==> src/rtl/a2d_pkg.sv <==
// Shared types and helpers for the round-robin A/D channel sequencer.
package a2d_pkg;

    typedef enum logic [2:0] {
        IDLE,
        SEND1,
        WAIT1,
        GAP,
        SEND2,
        WAIT2,
        NEXT,
        CMPLT
    } seq_state_t;

    localparam int NUM_CH = 3;

    // ADC128S control word: channel address sits in bits [13:11].
    function automatic logic [15:0] a2d_cmd(input logic [2:0] ch);
        return {2'b00, ch, 11'h000};
    endfunction

endpackage

==> src/rtl/SPI_mstr16.sv <==
// 16-bit SPI master: SCLK idles high, MOSI launched on SCLK fall, MISO sampled on SCLK rise.
module SPI_mstr16 (
    input  logic        clk,
    input  logic        rst_n,
    input  logic        wrt,
    input  logic [15:0] cmd,
    output logic        done,
    output logic [15:0] rd_data,
    output logic        SS_n,
    output logic        SCLK,
    output logic        MOSI,
    input  logic        MISO
);

    typedef enum logic [1:0] {S_IDLE, S_XFER, S_BACK} spi_state_t;

    spi_state_t  state;
    logic [15:0] shft_reg;
    logic [3:0]  sclk_div;
    logic [3:0]  bit_cnt;
    logic        first_fall;
    logic        miso_smpl;

    assign MOSI    = shft_reg[15];
    assign rd_data = shft_reg;

    always_ff @(posedge clk or negedge rst_n) begin
        if (!rst_n) begin
            state      <= S_IDLE;
            shft_reg   <= 16'h0000;
            sclk_div   <= 4'd0;
            bit_cnt    <= 4'd0;
            first_fall <= 1'b1;
            miso_smpl  <= 1'b0;
            SS_n       <= 1'b1;
            SCLK       <= 1'b1;
            done       <= 1'b0;
        end else begin
            case (state)
                S_IDLE: begin
                    if (wrt) begin
                        shft_reg   <= cmd;
                        sclk_div   <= 4'd8;
                        bit_cnt    <= 4'd0;
                        first_fall <= 1'b1;
                        SS_n       <= 1'b0;
                        done       <= 1'b0;
                        state      <= S_XFER;
                    end
                end
                S_XFER: begin
                    sclk_div <= sclk_div + 4'd1;
                    if (sclk_div == 4'd7) begin
                        SCLK      <= 1'b1;
                        miso_smpl <= MISO;
                    end else if (sclk_div == 4'd15) begin
                        first_fall <= 1'b0;
                        // The leading fall only opens the frame; later falls shift a sampled bit in.
                        if (first_fall) begin
                            SCLK <= 1'b0;
                        end else begin
                            shft_reg <= {shft_reg[14:0], miso_smpl};
                            bit_cnt  <= bit_cnt + 4'd1;
                            if (bit_cnt == 4'd15)
                                state <= S_BACK;
                            else
                                SCLK <= 1'b0;
                        end
                    end
                end
                S_BACK: begin
                    SS_n  <= 1'b1;
                    done  <= 1'b1;
                    state <= S_IDLE;
                end
                default: state <= S_IDLE;
            endcase
        end
    end

endmodule

==> src/rtl/a2d_chnl_seq.sv <==
// Round-robin sequencer reading three ADC128S channels through an embedded SPI_mstr16.
import a2d_pkg::*;

module a2d_chnl_seq #(
    parameter logic [2:0] CH0 = 3'd0,
    parameter logic [2:0] CH1 = 3'd4,
    parameter logic [2:0] CH2 = 3'd5
) (
    input  logic        clk,
    input  logic        rst_n,
    input  logic        strt_cnv,
    output logic [11:0] res0,
    output logic [11:0] res1,
    output logic [11:0] res2,
    output logic        cnv_cmplt,
    output logic        busy,
    output logic        SS_n,
    output logic        SCLK,
    output logic        MOSI,
    input  logic        MISO
);

    seq_state_t  state;
    logic [1:0]  idx;
    logic        wrt;
    logic [15:0] cmd;
    logic        done;
    logic        done_ff;
    logic [15:0] rd_data;
    logic        done_rise;
    logic        unused_rd_hi;

    assign done_rise    = done & ~done_ff;
    assign unused_rd_hi = ^rd_data[15:12];

    function automatic logic [2:0] ch_sel(input logic [1:0] i);
        case (i)
            2'd0:    return CH0;
            2'd1:    return CH1;
            default: return CH2;
        endcase
    endfunction

    SPI_mstr16 u_spi (
        .clk     (clk),
        .rst_n   (rst_n),
        .wrt     (wrt),
        .cmd     (cmd),
        .done    (done),
        .rd_data (rd_data),
        .SS_n    (SS_n),
        .SCLK    (SCLK),
        .MOSI    (MOSI),
        .MISO    (MISO)
    );

    always_ff @(posedge clk or negedge rst_n) begin
        if (!rst_n) begin
            state     <= IDLE;
            idx       <= 2'd0;
            wrt       <= 1'b0;
            cmd       <= 16'h0000;
            done_ff   <= 1'b0;
            res0      <= 12'h000;
            res1      <= 12'h000;
            res2      <= 12'h000;
            cnv_cmplt <= 1'b0;
            busy      <= 1'b0;
        end else begin
            done_ff   <= done;
            wrt       <= 1'b0;
            cnv_cmplt <= 1'b0;
            case (state)
                // CMPLT returns to idle on this edge, so it samples strt_cnv like IDLE does.
                IDLE, CMPLT: begin
                    if (strt_cnv) begin
                        idx   <= 2'd0;
                        cmd   <= a2d_cmd(CH0);
                        wrt   <= 1'b1;
                        busy  <= 1'b1;
                        state <= SEND1;
                    end else begin
                        state <= IDLE;
                    end
                end
                SEND1: state <= WAIT1;
                WAIT1: if (done_rise) state <= GAP;
                GAP: begin
                    wrt   <= 1'b1;
                    state <= SEND2;
                end
                SEND2: state <= WAIT2;
                WAIT2: begin
                    if (done_rise) begin
                        case (idx)
                            2'd0:    res0 <= rd_data[11:0];
                            2'd1:    res1 <= rd_data[11:0];
                            default: res2 <= rd_data[11:0];
                        endcase
                        state <= NEXT;
                    end
                end
                NEXT: begin
                    if (idx == 2'(NUM_CH - 1)) begin
                        cnv_cmplt <= 1'b1;
                        busy      <= 1'b0;
                        state     <= CMPLT;
                    end else begin
                        idx   <= idx + 2'd1;
                        cmd   <= a2d_cmd(ch_sel(idx + 2'd1));
                        wrt   <= 1'b1;
                        state <= SEND1;
                    end
                end
                default: state <= IDLE;
            endcase
        end
    end

endmodule

==> config.mk <==
export PLATFORM = asap7
export DESIGN_NAME = a2d_chnl_seq
export DESIGN_NICKNAME = d
export VERILOG_FILES = /design/src/rtl/a2d_pkg.sv /design/src/rtl/SPI_mstr16.sv /design/src/rtl/a2d_chnl_seq.sv
export SDC_FILE = /design/constraint.sdc
export NUM_CORES = 1
export LEC_CHECK = 0
export BUFFER_PORTS_ARGS = -buffer_cell BUFx2_ASAP7_75t_R
export CAP_MARGIN = 40
export CELL_PAD_IN_SITES_DETAIL_PLACEMENT = 1
export CELL_PAD_IN_SITES_GLOBAL_PLACEMENT = 1
export CORE_MARGIN = 1
export CORE_UTILIZATION = 39
export CORNER = WC
export CTS_CLUSTER_SIZE = 24
export DETAILED_ROUTE_END_ITERATION = 8
export HOLD_SLACK_MARGIN = 3.0
export PLACE_DENSITY = 0.73
export SLEW_MARGIN = 20
export SYNTH_ARGS = -nofsm -noshare
export SYNTH_HDL_FRONTEND = slang
export SYNTH_HIERARCHICAL = 1
export SYNTH_MINIMUM_KEEP_SIZE = 0
export SYNTH_SLANG_ARGS = --single-unit
==> constraint.sdc <==
# times in ps, capacitances in fF
create_clock -name clk -period 440 [get_ports clk]
set_clock_uncertainty 10 [all_clocks]
set_input_delay 44 -clock clk [delete_from_list [all_inputs] [get_ports clk]]
set_output_delay 44 -clock clk [all_outputs]
set_load 2 [all_outputs]
Yosys cells after proc, flatten, opt, wreduce, memory -nomap -nowiden

Cells that the tools add are included.

Logic and storage cells: 122
Input port bits: 4
Bits in registers: 92
Output and inout port bits: 41

Bitwise operators: 3
Equality and inequality tests: 26
Multiplexer cells: 48
Add/subtract/negate cells: 3
Reduce and logical (&&, ||, !) cells: 23

Operator list:

| operator              | count |
|---|---|
| $mux W16              | 6 |
| $pmux W16 S2          | 2 |
| $pmux W3 S7           | 1 |
| $mux W4               | 5 |
| $reduce_and A3 Y1     | 6 |
| $ne A2 B2 Y1 const B  | 8 |
| $pmux W4 S2           | 2 |
| $mux W1               | 15 |
| $mux W2               | 7 |
| $eq A3 B3 Y1 const B  | 4 |
| $reduce_and A5 Y1     | 2 |
| $mux W3               | 3 |
| $add A4 B1 Y4 const B | 2 |
| $eq A4 B4 Y1 const B  | 2 |
| $pmux W2 S2           | 2 |
| $reduce_and A2 Y1     | 4 |
| $reduce_bool A2 Y1    | 4 |
| $eq A2 B1 Y1 const B  | 3 |
| $eq A3 B2 Y1 const B  | 2 |
| $logic_not A2 Y1      | 3 |
| $pmux W1 S2           | 3 |
| $pmux W3 S2           | 1 |
| $eq A2 B2 Y1 const B  | 2 |
| $eq A4 B3 Y1 const B  | 1 |
| 10 further kinds      | 13 |

Depth between registers and ports, before layout

Gate-level depths: netlist of run 1.

Depth after elaboration: 6
Depth in mapped cells: 7

Hierarchy

The synthesis of run 1 kept the hierarchy.

By module, submodules not included:

| module       | sequential area each (sq um) | area each (sq um) | cells an instance | times used |
|---|---|---|---|---|
| a2d_chnl_seq | 17.438                       | 31.770            | 220               | 1 |
| SPI_mstr16   | 11.751                       | 26.550            | 192               | 1 |

Worst setup path after synthesis of run 1

OpenSTA, ideal clock, no wires.

Kind: reg2reg
Start: register u_spi.sclk_div[1]
End: register u_spi.shft_reg[13], in the netlist u_spi/rd_data[13]
Data arrival time: 361.7 ps
Required time: 393.6 ps
Slack: 31.9 ps
Setup time: 36.4 ps
Cell stages (with the launch flop): 7
Path through: DFFASRHQNx1 -> OR4x1 -> OA211x2 -> BUFx6f -> BUFx6f -> OA21x2 -> AOI21x1

Word-level cells in the longest chain between the ends: 3
Elaborated cells between the ends (all ways): 5

Ends and longest elaborated chain:

| item                                                          | line                               | RTL |
|---|---|---|
| start, declared                                               | SPI_mstr16.sv:19                   | `logic [3:0] sclk_div;` |
| start signal, assigned                                        | SPI_mstr16.sv:52                   | `sclk_div <= sclk_div + 4'd1;` |
| $eq A4 B3 Y1 / $eq A4 B4 Y1 (equally long branches)           | SPI_mstr16.sv:53, SPI_mstr16.sv:56 |  |
| $ne A2 B2 Y1 (no line) / $ne A2 B1 Y1 (equally long branches) | --                                 |  |
| $reduce_and A5 Y1 (no line) (*)                               | --                                 |  |
| end signal, assigned                                          | SPI_mstr16.sv:42                   | `shft_reg <= cmd;` |
| end signal, assigned                                          | SPI_mstr16.sv:62                   | `shft_reg <= {shft_reg[14:0], miso_smpl};` |
| end, declared                                                 | SPI_mstr16.sv:18                   | `logic [15:0] shft_reg;` |

Every way passes the cells marked *; elsewhere a longest branch is shown, timed or not.
A chain may end at the register's enable or synchronous reset.

Worst setup path after layout of run 1

Start: register u_spi.done
End: register res1[9]

Word-level cells in the longest chain between the ends: 2

Ends and longest elaborated chain:

| item                        | line               | RTL |
|---|---|---|
| start, declared             | SPI_mstr16.sv:7    | `output logic done,` |
| start signal, assigned      | SPI_mstr16.sv:37   | `done <= 1'b0;` |
| start signal, assigned      | SPI_mstr16.sv:47   | `done <= 1'b0;` |
| start signal, assigned      | SPI_mstr16.sv:73   | `done <= 1'b1;` |
| $and A1 B1 Y1               | a2d_chnl_seq.sv:33 | `assign done_rise = done & ~done_ff;` |
| $reduce_and A3 Y1 (no line) | --                 |  |
| end signal, assigned        | a2d_chnl_seq.sv:97 | `2'd1: res1 <= rd_data[11:0];` |
| end, declared               | a2d_chnl_seq.sv:13 | `output logic [11:0] res1,` |

No other way between the ends.

==> run metrics, run 1 <==
outcome=complete, no violations; Max Freq=around 2400 MHz; grt ovf=0; Longest Clk Path Bufs=2; maximum VDD drop=1.943 mV; reg-to-reg critical path startpoint=u_spi/done; FF-to-FF End=res1[9]; RePlAce Congestion=between 0.5 and 0.6; synthesis-to-finish area growth=18.35%; Die ar.=202.2 um2; diode count=0; Critical-path top delay cell=DFFASRHQNx1; Hold Vio Cnt, Final=0; Slew Limit Fails=0; CP Capture Type=flip-flop; Final Core Density=a little under half; Core ar.=144.3 um2; CTS tree=built; CP Data Arrival Time=approximately 470 ps; worst min path class=in2reg; worst setup margin=28.17 ps; Pwr per Cell Area=7461 nW/um2; cell area after synthesis=58.25 um2; I/O Pins=45; root buffer cell=BUFx4; Sink Count=slightly below 80; routed length per instance=1.760 um; Worst Hold End=state[0]; Largest delay share family, worst path=simple AND/OR/NAND/NOR gates; Final TNS setup=0 ps; Hold Path Origin=strt_cnv; TritonCTS Buffers=9; Initial Util=40.35%; via/cell ratio=6.212; Die H=14.22 um; CP cell instances=INVx1, NAND2x1, OR5x1, BUFx6f, NAND2x1, OA21x2; CP max stage delay=105 ps; critical path's most frequent cell=NAND2x1; Period Utilization, post-route=93.60%; Avg Cell Area, Syn=0.1417 um2; R2R depth=6; Reg clk slew, reported paths=39 ps; PortBufs=44; reg-to-reg slack, setup=28 ps; CP Data Required Time=496 ps; TritonRoute pass-1 iters=4; Die W=between 10 and 15 um; ANT nets after route=0; largest net degree at the start of global routing=37; Worst Path Class, Setup=reg2reg; leakage=754.1 nW; drt total wl=1.137 mm; CTS H-tree depth=3; Post-DP HPWL=798.7 um; max_slew headroom=57.86%; DP Worst Slack=approximately 35 ps; Setup Fix Bufs, Post-CTS=0; crit start category=flip-flop; RSZ-0062 raised after global routing=no; DR vias=4013; Hold Crit Depth=3; Max FO, Critical Path=24; initial DRC count=67; clock latency on the worst-skew pair=94 ps; vias in the first global route=about 3800; final setup violation count=0; DRC=0; synth warn=33; fin crit period=411.8 ps; number of nets in the layout=roughly 560; Post-Syn Instances=411; first-pass GRT wire length=1.886 mm; Worst Tran Pin Value=134.8 ps; global-route usage over all layers=7.399%; Rows=44; fraction of layout cells with a size suffix above 1=a little over a quarter; maximum capacitance violations=0; Buf/Inv on CP=2
## stage by stage
stage               cell area [um2]  hold WS (ps)  instances  total power [mW]
floorplan                     62.10        -8.842        499            0.3875
global placement              66.53         70.91        622            0.4052
detailed placement            66.53         71.92        622            0.4092
CTS                           68.93         10.97        646            0.5175
global route                  68.93         8.769        646            0.5378
finish                        68.93         14.60        646            0.5143
## worst max path at each step
stage	startpoint	to	slack, ps	cells after the start
2_1_floorplan	u_spi/sclk_div[1]	u_spi/rd_data[13]	32	6
4_1_cts	u_spi/done	res1[9]	30	6
5_1_grt	u_spi/done	res1[7]	13	6
3_3_place_gp	u_spi/done	res1[9]	42	6
3_5_place_dp	u_spi/done	res1[9]	35	6
6_report	u_spi/done	res1[9]	28	6
## state kept, by name, indices dropped and copies added (netlist names)
register          count
u_spi/SCLK            1
u_spi/rd_data        16
u_spi/first_fall      1
busy                  1
u_spi/SS_n            1
state                 3
u_spi/done            1
wrt                   1
u_spi/bit_cnt         4
res2                 12
u_spi/miso_smpl       1
done_ff               1
cmd                   1
u_spi/sclk_div        4
res1                 12
idx                   2
u_spi/state           2
res0                 12
cnv_cmplt             1
## report_power, final
part           leakage, nW  internal (mW)  switching (mW)  total [mW]
Clock                 29.9         0.0491          0.0589       0.108
Sequential             165          0.171          0.0250       0.197
Combinational          560         0.0973           0.112       0.210
## layout make-up
class | instances | area [um2]
clock buffers | 12 | 1.400
clock inverters | 4 | 0.3499
fillers | 984 | 75.41
inverters | 77 | 3.397
multi-input cells | 225 | 22.29
flip-flops and latches | 77 | 29.19
well taps | 88 | 2.566
tie cells | 91 | 3.980
repair buffers | 72 | 5.759
## cell usage in the layout (no fill, tap or decap), drive strengths merged, types with 16 or more instances in the layout
| cell type | count |
|---|---|
| DFFASRHQN | 77 |
| NOR2 | 16 |
| OA21 | 47 |
| AO21 | 32 |
| OAI21 | 23 |
| BUF | 84 |
| INV | 81 |
| NAND2 | 31 |
| TIEHI | 77 |
| OR3 | 19 |
## worst register-to-register path, stage delays in order, from the launching register on
cell and delay (ps):
DFFASRHQNx1 105, INVx1 43, NAND2x1 31, OR5x1 82
BUFx6f 47, NAND2x1 32, OA21x2 34
## metal layers
metal	part of all wire [%]	up-vias	wire, um	track usage [%]
M1	-	1520	-	-
M2	42	2295	472	17.79
M3	49	167	552	14.16
M4	6.9	31	79	1.684
M5	2.9	0	33	2.677
M6	0	0	0	0
M7	0	-	0	0
## what timing repair did
item	4_1_cts	5_1_grt
endpoints found under the setup margin	0	0
hold endpoints to repair	38	0
hold buffers	8	0
Power figures use the tool's default switching activity.
==> inputs of run 2 (changes only) <==
CELL_PAD_IN_SITES_DETAIL_PLACEMENT = unset   (was 1)
CELL_PAD_IN_SITES_GLOBAL_PLACEMENT = unset   (was 1)
PLACE_DENSITY = 0.62   (was 0.73)
==> run 2 against run 1 <==
  * Clock power grew 4%
  * Via count shrank 1.3%
  * Flip-flop and latch count is the same
  * Sequential power is essentially flat
  * Highest routed layer unchanged
  * Fmax grew 0.23%
  * Die area is the same
==> run metrics, run 2 (synthesis gave the netlist of run 1 again) <==
outcome=complete, no violations; vias in the first global route=3660; M4 routed WL=97 um; routed length per instance=1.684 um; worst min path class=in2reg; fraction of layout cells with a size suffix above 1=about 27%; Slew Limit Fails=0; max reg flops=16; Rows=44; placed inst area=66.46 um2; CP Data Arrival Time=between 400 and 500 ps; fin cells=646; CTS H-tree depth=3; Core ar.=144.3 um2; grt ovf=0; Die ar.=just over 200 um2; CP max stage delay=about 100 ps; Pwr per Cell Area=~7500 nW/um2; Post-Place Cells=about 620; Die H=14.22 um; Sink Count=just under 80; fin crit period=around 400 ps; via/cell ratio=6.133; global-route usage over all layers=7.036%; Critical-path top delay cell=DFFASRHQNx1; CP Data Required Time=about 500 ps; Worst Tran Pin Value=205.8 ps; diode count=0; Overall Power=0.5149 mW; leakage=750.1 nW; TritonRoute pass-1 iters=4; register area=29.19 um2; maximum capacitance violations=0; ANT nets after route=0; RSZ-0062 raised after global routing=no; drt total wl=1.088 mm; M3 WL=~520 um; number of nets in the layout=557; TritonCTS Buffers=9; critical path's most frequent cell=NAND2x1; Final Core Density=between 40% and 50%; Final TNS setup=0 ps; post_cts resized=0; reg-to-reg critical path startpoint=u_spi/done; max_slew headroom=between 30% and 40%; Max Freq=2434 MHz; DR vias=3962; final setup violation count=0; Setup Fix Bufs, Post-CTS=0; DRT M2 WL=437 um; Post-DP HPWL=748.1 um; CTS tree=built; Period Utilization, post-route=93.39%; highest-count cells in the layout ignoring fill and taps=77 x DFFASRHQNx1, 77 x TIEHIx1, 75 x INVx1; Max FO, Critical Path=24; fill count=753; I/O Pins=45; largest net degree at the start of global routing=29; PortBufs=44; Initial Util=40.35%; CP cell instances=INVx1, NAND2x1, OR5x1, BUFx6f, NAND2x1, OA21x2; cell area after layout=between 60 and 70 um2; area of the multi-input gates=22.29 um2; Reg clk slew, reported paths=39 ps; CP Capture Type=flip-flop; Hold Path Origin=strt_cnv; cts hold-fix bufs=8; initial DRC count=88; clock latency on the worst-skew pair=95 ps; root buffer cell=BUFx4; synthesis-to-finish area growth=18.22%; RePlAce Congestion=0.5402; maximum VDD drop=1.950 mV; first-pass GRT wire length=1.795 mm; DRC=0; Longest Clk Path Bufs=2; Hold Vio Cnt, Final=0; Critical Path Start=u_spi/done; Largest delay share family, worst path=simple AND/OR/NAND/NOR gates; Buf/Inv on CP=2; crit start category=flip-flop; Die W=14.22 um; Worst Path Class, Setup=reg2reg
==> run 2: cell types whose count changed in the layout (fill, tap and decap cells not counted) <==
cell    previous run  this run
BUFx2             62        63
BUFx6f             5         3
INVx4              2         1
INVx6              0         2
==> run 2: final cells by class <==
cell class                      instances  share of cell area (%)
Sequential cell                        77                   42.39
Multi-Input combinational cell        225                   32.37
Timing Repair Buffer                   72                   8.152
Tie cell                               91                   5.780
Inverter                               77                   4.933
Tap cell                               88                   3.726
Clock buffer                           11                   1.927
Clock inverter                          5                  0.7199
==> run 2: where the power goes <==
| part | leakage [nW] | internal [mW] | total (mW) | switching (mW) |
|---|---|---|---|---|
| clock | 31.8 | 0.0493 | 0.112 | 0.0628 |
| combinational | 554 | 0.0958 | 0.208 | 0.112 |
| sequential | 165 | 0.171 | 0.194 | 0.0229 |
| total | 750 | 0.316 | 0.515 | 0.198 |
==> run 2: through the flow <==
step,setup slack [ps],hold slack (ps)
2_1_floorplan,31.87,-8.842
6_report,29.10,14.34
5_1_grt,20.22,5.745
3_3_place_gp,42.84,68.27
3_5_place_dp,38.81,67.20
4_1_cts,31.58,10.67
==> run 2: worst min-delay path: cells and delay by family <==
kind            cells  cell delay, ps
compound gates      1              48
buf+inv             2              52
==> run 2: final timing paths <==
check                      depth (start not counted)  slack, ps          endpoint
min reg2reg                                        1         71        u_spi/SS_n
min in group asynchronous                          5         30  u_spi/first_fall
max in group asynchronous                          5        292        u_spi/done
max reg2reg                                        6         29           res1[4]
min                                                3         14          state[0]
max                                                6         29           res1[4]
==> run 2: layer usage <==
metal  up-vias  share of wire, %  GRT usage, %
M1        1520                 -             -
M2        2189                40         16.65
M3         224                48         13.42
M4          29               8.9         1.864
M5           0               2.6         2.656
M6           0                 0             0
M7           -                 0             0
==> inputs of run 3 (changes only) <==
PLACE_DENSITY = unset   (was 0.62)
PLACE_DENSITY_LB_ADDON = 0.05   (was unset)
SYNTH_HIERARCHICAL = unset   (was 1)
SYNTH_MINIMUM_KEEP_SIZE = unset   (was 0)
==> run 3 against run 2 <==
  * Largest power group is now sequential cells
  * Final area is 5.3% lower
  * Highest routed layer unchanged
  * Sequential power is 8% lower
  * Clock power hardly changed
==> run metrics, run 3 <==
CTS tree=built; post-synthesis xor/xnor area fraction=0%; Yosys top cell area share=approximately 54%; Worst Tran Pin Value=between 100 and 150 ps; max_slew headroom=62.05%; CP Data Arrival Time=between 400 and 500 ps; Hold Vio Cnt, Final=0; clock latency on the worst-skew pair=92 ps; vias in the first global route=3221; grt ovf=0; CP max stage delay=107 ps; Die H=13.81 um; leakage=between 700 and 800 nW; Commonest cells post-synth=77 x DFFASRHQNx1, 58 x INVx1, 46 x OA21x2; Distinct cells, synth=31; maximum capacitance violations=0; root buffer cell=BUFx4; Max FO, Critical Path=12; I/O Pins=45; fraction of layout cells with a size suffix above 1=roughly a third; Sink Count=77; Post-DP HPWL=approximately 730 um; Die W=13.81 um; DRC=0; sequential-to-total area share from yosys stat=53.62%; predominant post-synthesis flop cell=DFFASRHQNx1; initial DRC count=45; post-synthesis adder-cell area fraction=0%; Worst Path Class, Setup=reg2reg; max reg flops=16; Compound-Gate Fraction of Synth Area=24.26%; PortBufs=44; Post-Syn Instances=approximately 350; Rows=43; post_cts resized=0; Hold WS=about 25 ps; maximum VDD drop=2.013 mV; Reg clk slew, reported paths=33 ps; CP Capture Type=flip-flop; Longest Clk Path Bufs=2; CP cell instances=OR4x1, OR4x1, BUFx6f, OAI22x1; ANT nets after route=0; reg-to-reg slack, setup=approximately 38 ps; register bit count reported by yosys=77; area of the multi-input gates=19.51 um2; largest net degree at the start of global routing=36; Die ar.=approximately 190 um2; RSZ-0062 raised after global routing=no; count leader, synth=DFFASRHQNx1; register area=between 20 and 30 um2; fin crit period=~400 ps; Initial Util=roughly two fifths; Pwr per Cell Area=approximately 6700 nW/um2; synthesis-to-finish area growth=19.82%; ys async rst share=100.0%; cell taking the most area after synthesis=DFFASRHQNx1; largest family of logic cells by synthesized area=compound AO/OA/AOI/OAI gates; highest-count cells in the layout ignoring fill and taps=77 x DFFASRHQNx1, 77 x TIEHIx1, 68 x BUFx2; Largest delay share family, worst path=simple AND/OR/NAND/NOR gates; Core ar.=around 140 um2; Setup Fix Bufs, Post-CTS=0; Avg Cell Area, Syn=0.1573 um2; diode count=0; critical path's most frequent cell=OR4x1; Slew Limit Fails=0; TritonRoute pass-1 iters=3; CP Data Required Time=slightly below 500 ps; Max Freq=2490 MHz; drt total wl=1.018 mm; TritonCTS Buffers=9; Buf/Inv on CP=1; CTS H-tree depth=3; worst min path class=in2reg; final setup violation count=0; crit start category=flip-flop; Final TNS setup=0 ps; global-route usage over all layers=6.849%; synth warn=1; routed length per instance=1.783 um; synth top area cells=DFFASRHQNx1 54%, OA21x2 8.6%, AOI21x1 5.8%, OAI22x1 5.6%, INVx1 4.7%; via/cell ratio=6.067; RePlAce Congestion=0.5229; outcome=complete, no violations; Critical-path top delay cell=DFFASRHQNx1; number of nets in the layout=486; first-pass GRT wire length=~1.6 mm; fill count=around 760; simple-gate portion of the synthesized area=a little under an eighth; Period Utilization, post-route=91.27%; DR vias=3464; cell area after synthesis=54.44 um2
[run 3: cell types whose count changed in the layout (fill, tap and decap cells not counted), sizes merged, moves of 4 or more]
cell	delta
NAND2	-9
AND4	-4
AO21	-23
AND2	+8
AOI21	+13
NOR2	-8
OA211	-5
OAI22	+21
TIELO	-14
OR3	-13
BUF	+9
INV	-23
OAI21	-16
[run 3: tightest hold or removal path: cells and delay by family]
kind / cells / cell delay (ps)
AOI/OAI and AO/OA: 1 / 35
buffers and inverters: 3 / 75
[run 3: per-layer routing]
layer | GRT usage (%) | routed length [um]
M5 | 2.646 | 33
M7 | 0 | 0
M4 | 1.897 | 56
M2 | 15.18 | 408
M6 | 0 | 0
M3 | 13.87 | 519
[run 3: timing repair]
item	CTS	global route
hold endpoints to repair	40	0
setup endpoints to repair	0	0
hold buffers	8	0
[run 3: power breakdown]
group | leakage (nW) | switching [mW] | internal [mW]
sequential | 150 | 0.0307 | 0.148
clock | 30.9 | 0.0522 | 0.0572
combinational | 536 | 0.0814 | 0.0637
[run 3: stage by stage]
| stage | power, mW | utilization [%] | worst slack [ps] | instances | cell area (um2) |
|---|---|---|---|---|---|
| global placement | 0.3261 | 45.72 | 45.69 | 547 | 62.49 |
| CTS | 0.4369 | 47.43 | 39.48 | 569 | 64.82 |
| detailed placement | 0.3268 | 45.72 | 45.72 | 547 | 62.49 |
| finish | 0.4342 | 47.73 | 38.43 | 571 | 65.23 |
| global route | 0.4526 | 47.73 | 27.01 | 571 | 65.23 |
| floorplan | 0.3147 | - | 33.11 | 422 | 57.77 |
[run 3: layout make-up]
cell class / count / share of cell area, %
Tie cell: 77 / 5.163
Multi-Input combinational cell: 180 / 29.91
Tap cell: 86 / 3.844
Sequential cell: 77 / 44.75
Clock buffer: 14 / 2.682
Timing Repair Buffer: 78 / 9.678
Inverter: 59 / 3.979
[run 3: kinds of logic after synthesis]
group | Yosys count
compound gates | 115
buf+inv | 88
simple gates | 65
other cells | 1
flops | 77
[run 3: worst paths after layout]
| check | startpoint | end | depth (start not counted) |
|---|---|---|---|
| max | u_spi.sclk_div[2] | u_spi.rd_data[7] | 4 |
| min in group asynchronous | rst_n | res2[8] | 5 |
| max in group asynchronous | rst_n | state[1] | 7 |
| max reg2reg | u_spi.sclk_div[2] | u_spi.rd_data[7] | 4 |
| min | MISO | u_spi.miso_smpl | 4 |
| min reg2reg | u_spi.SCLK | u_spi.SCLK | 1 |
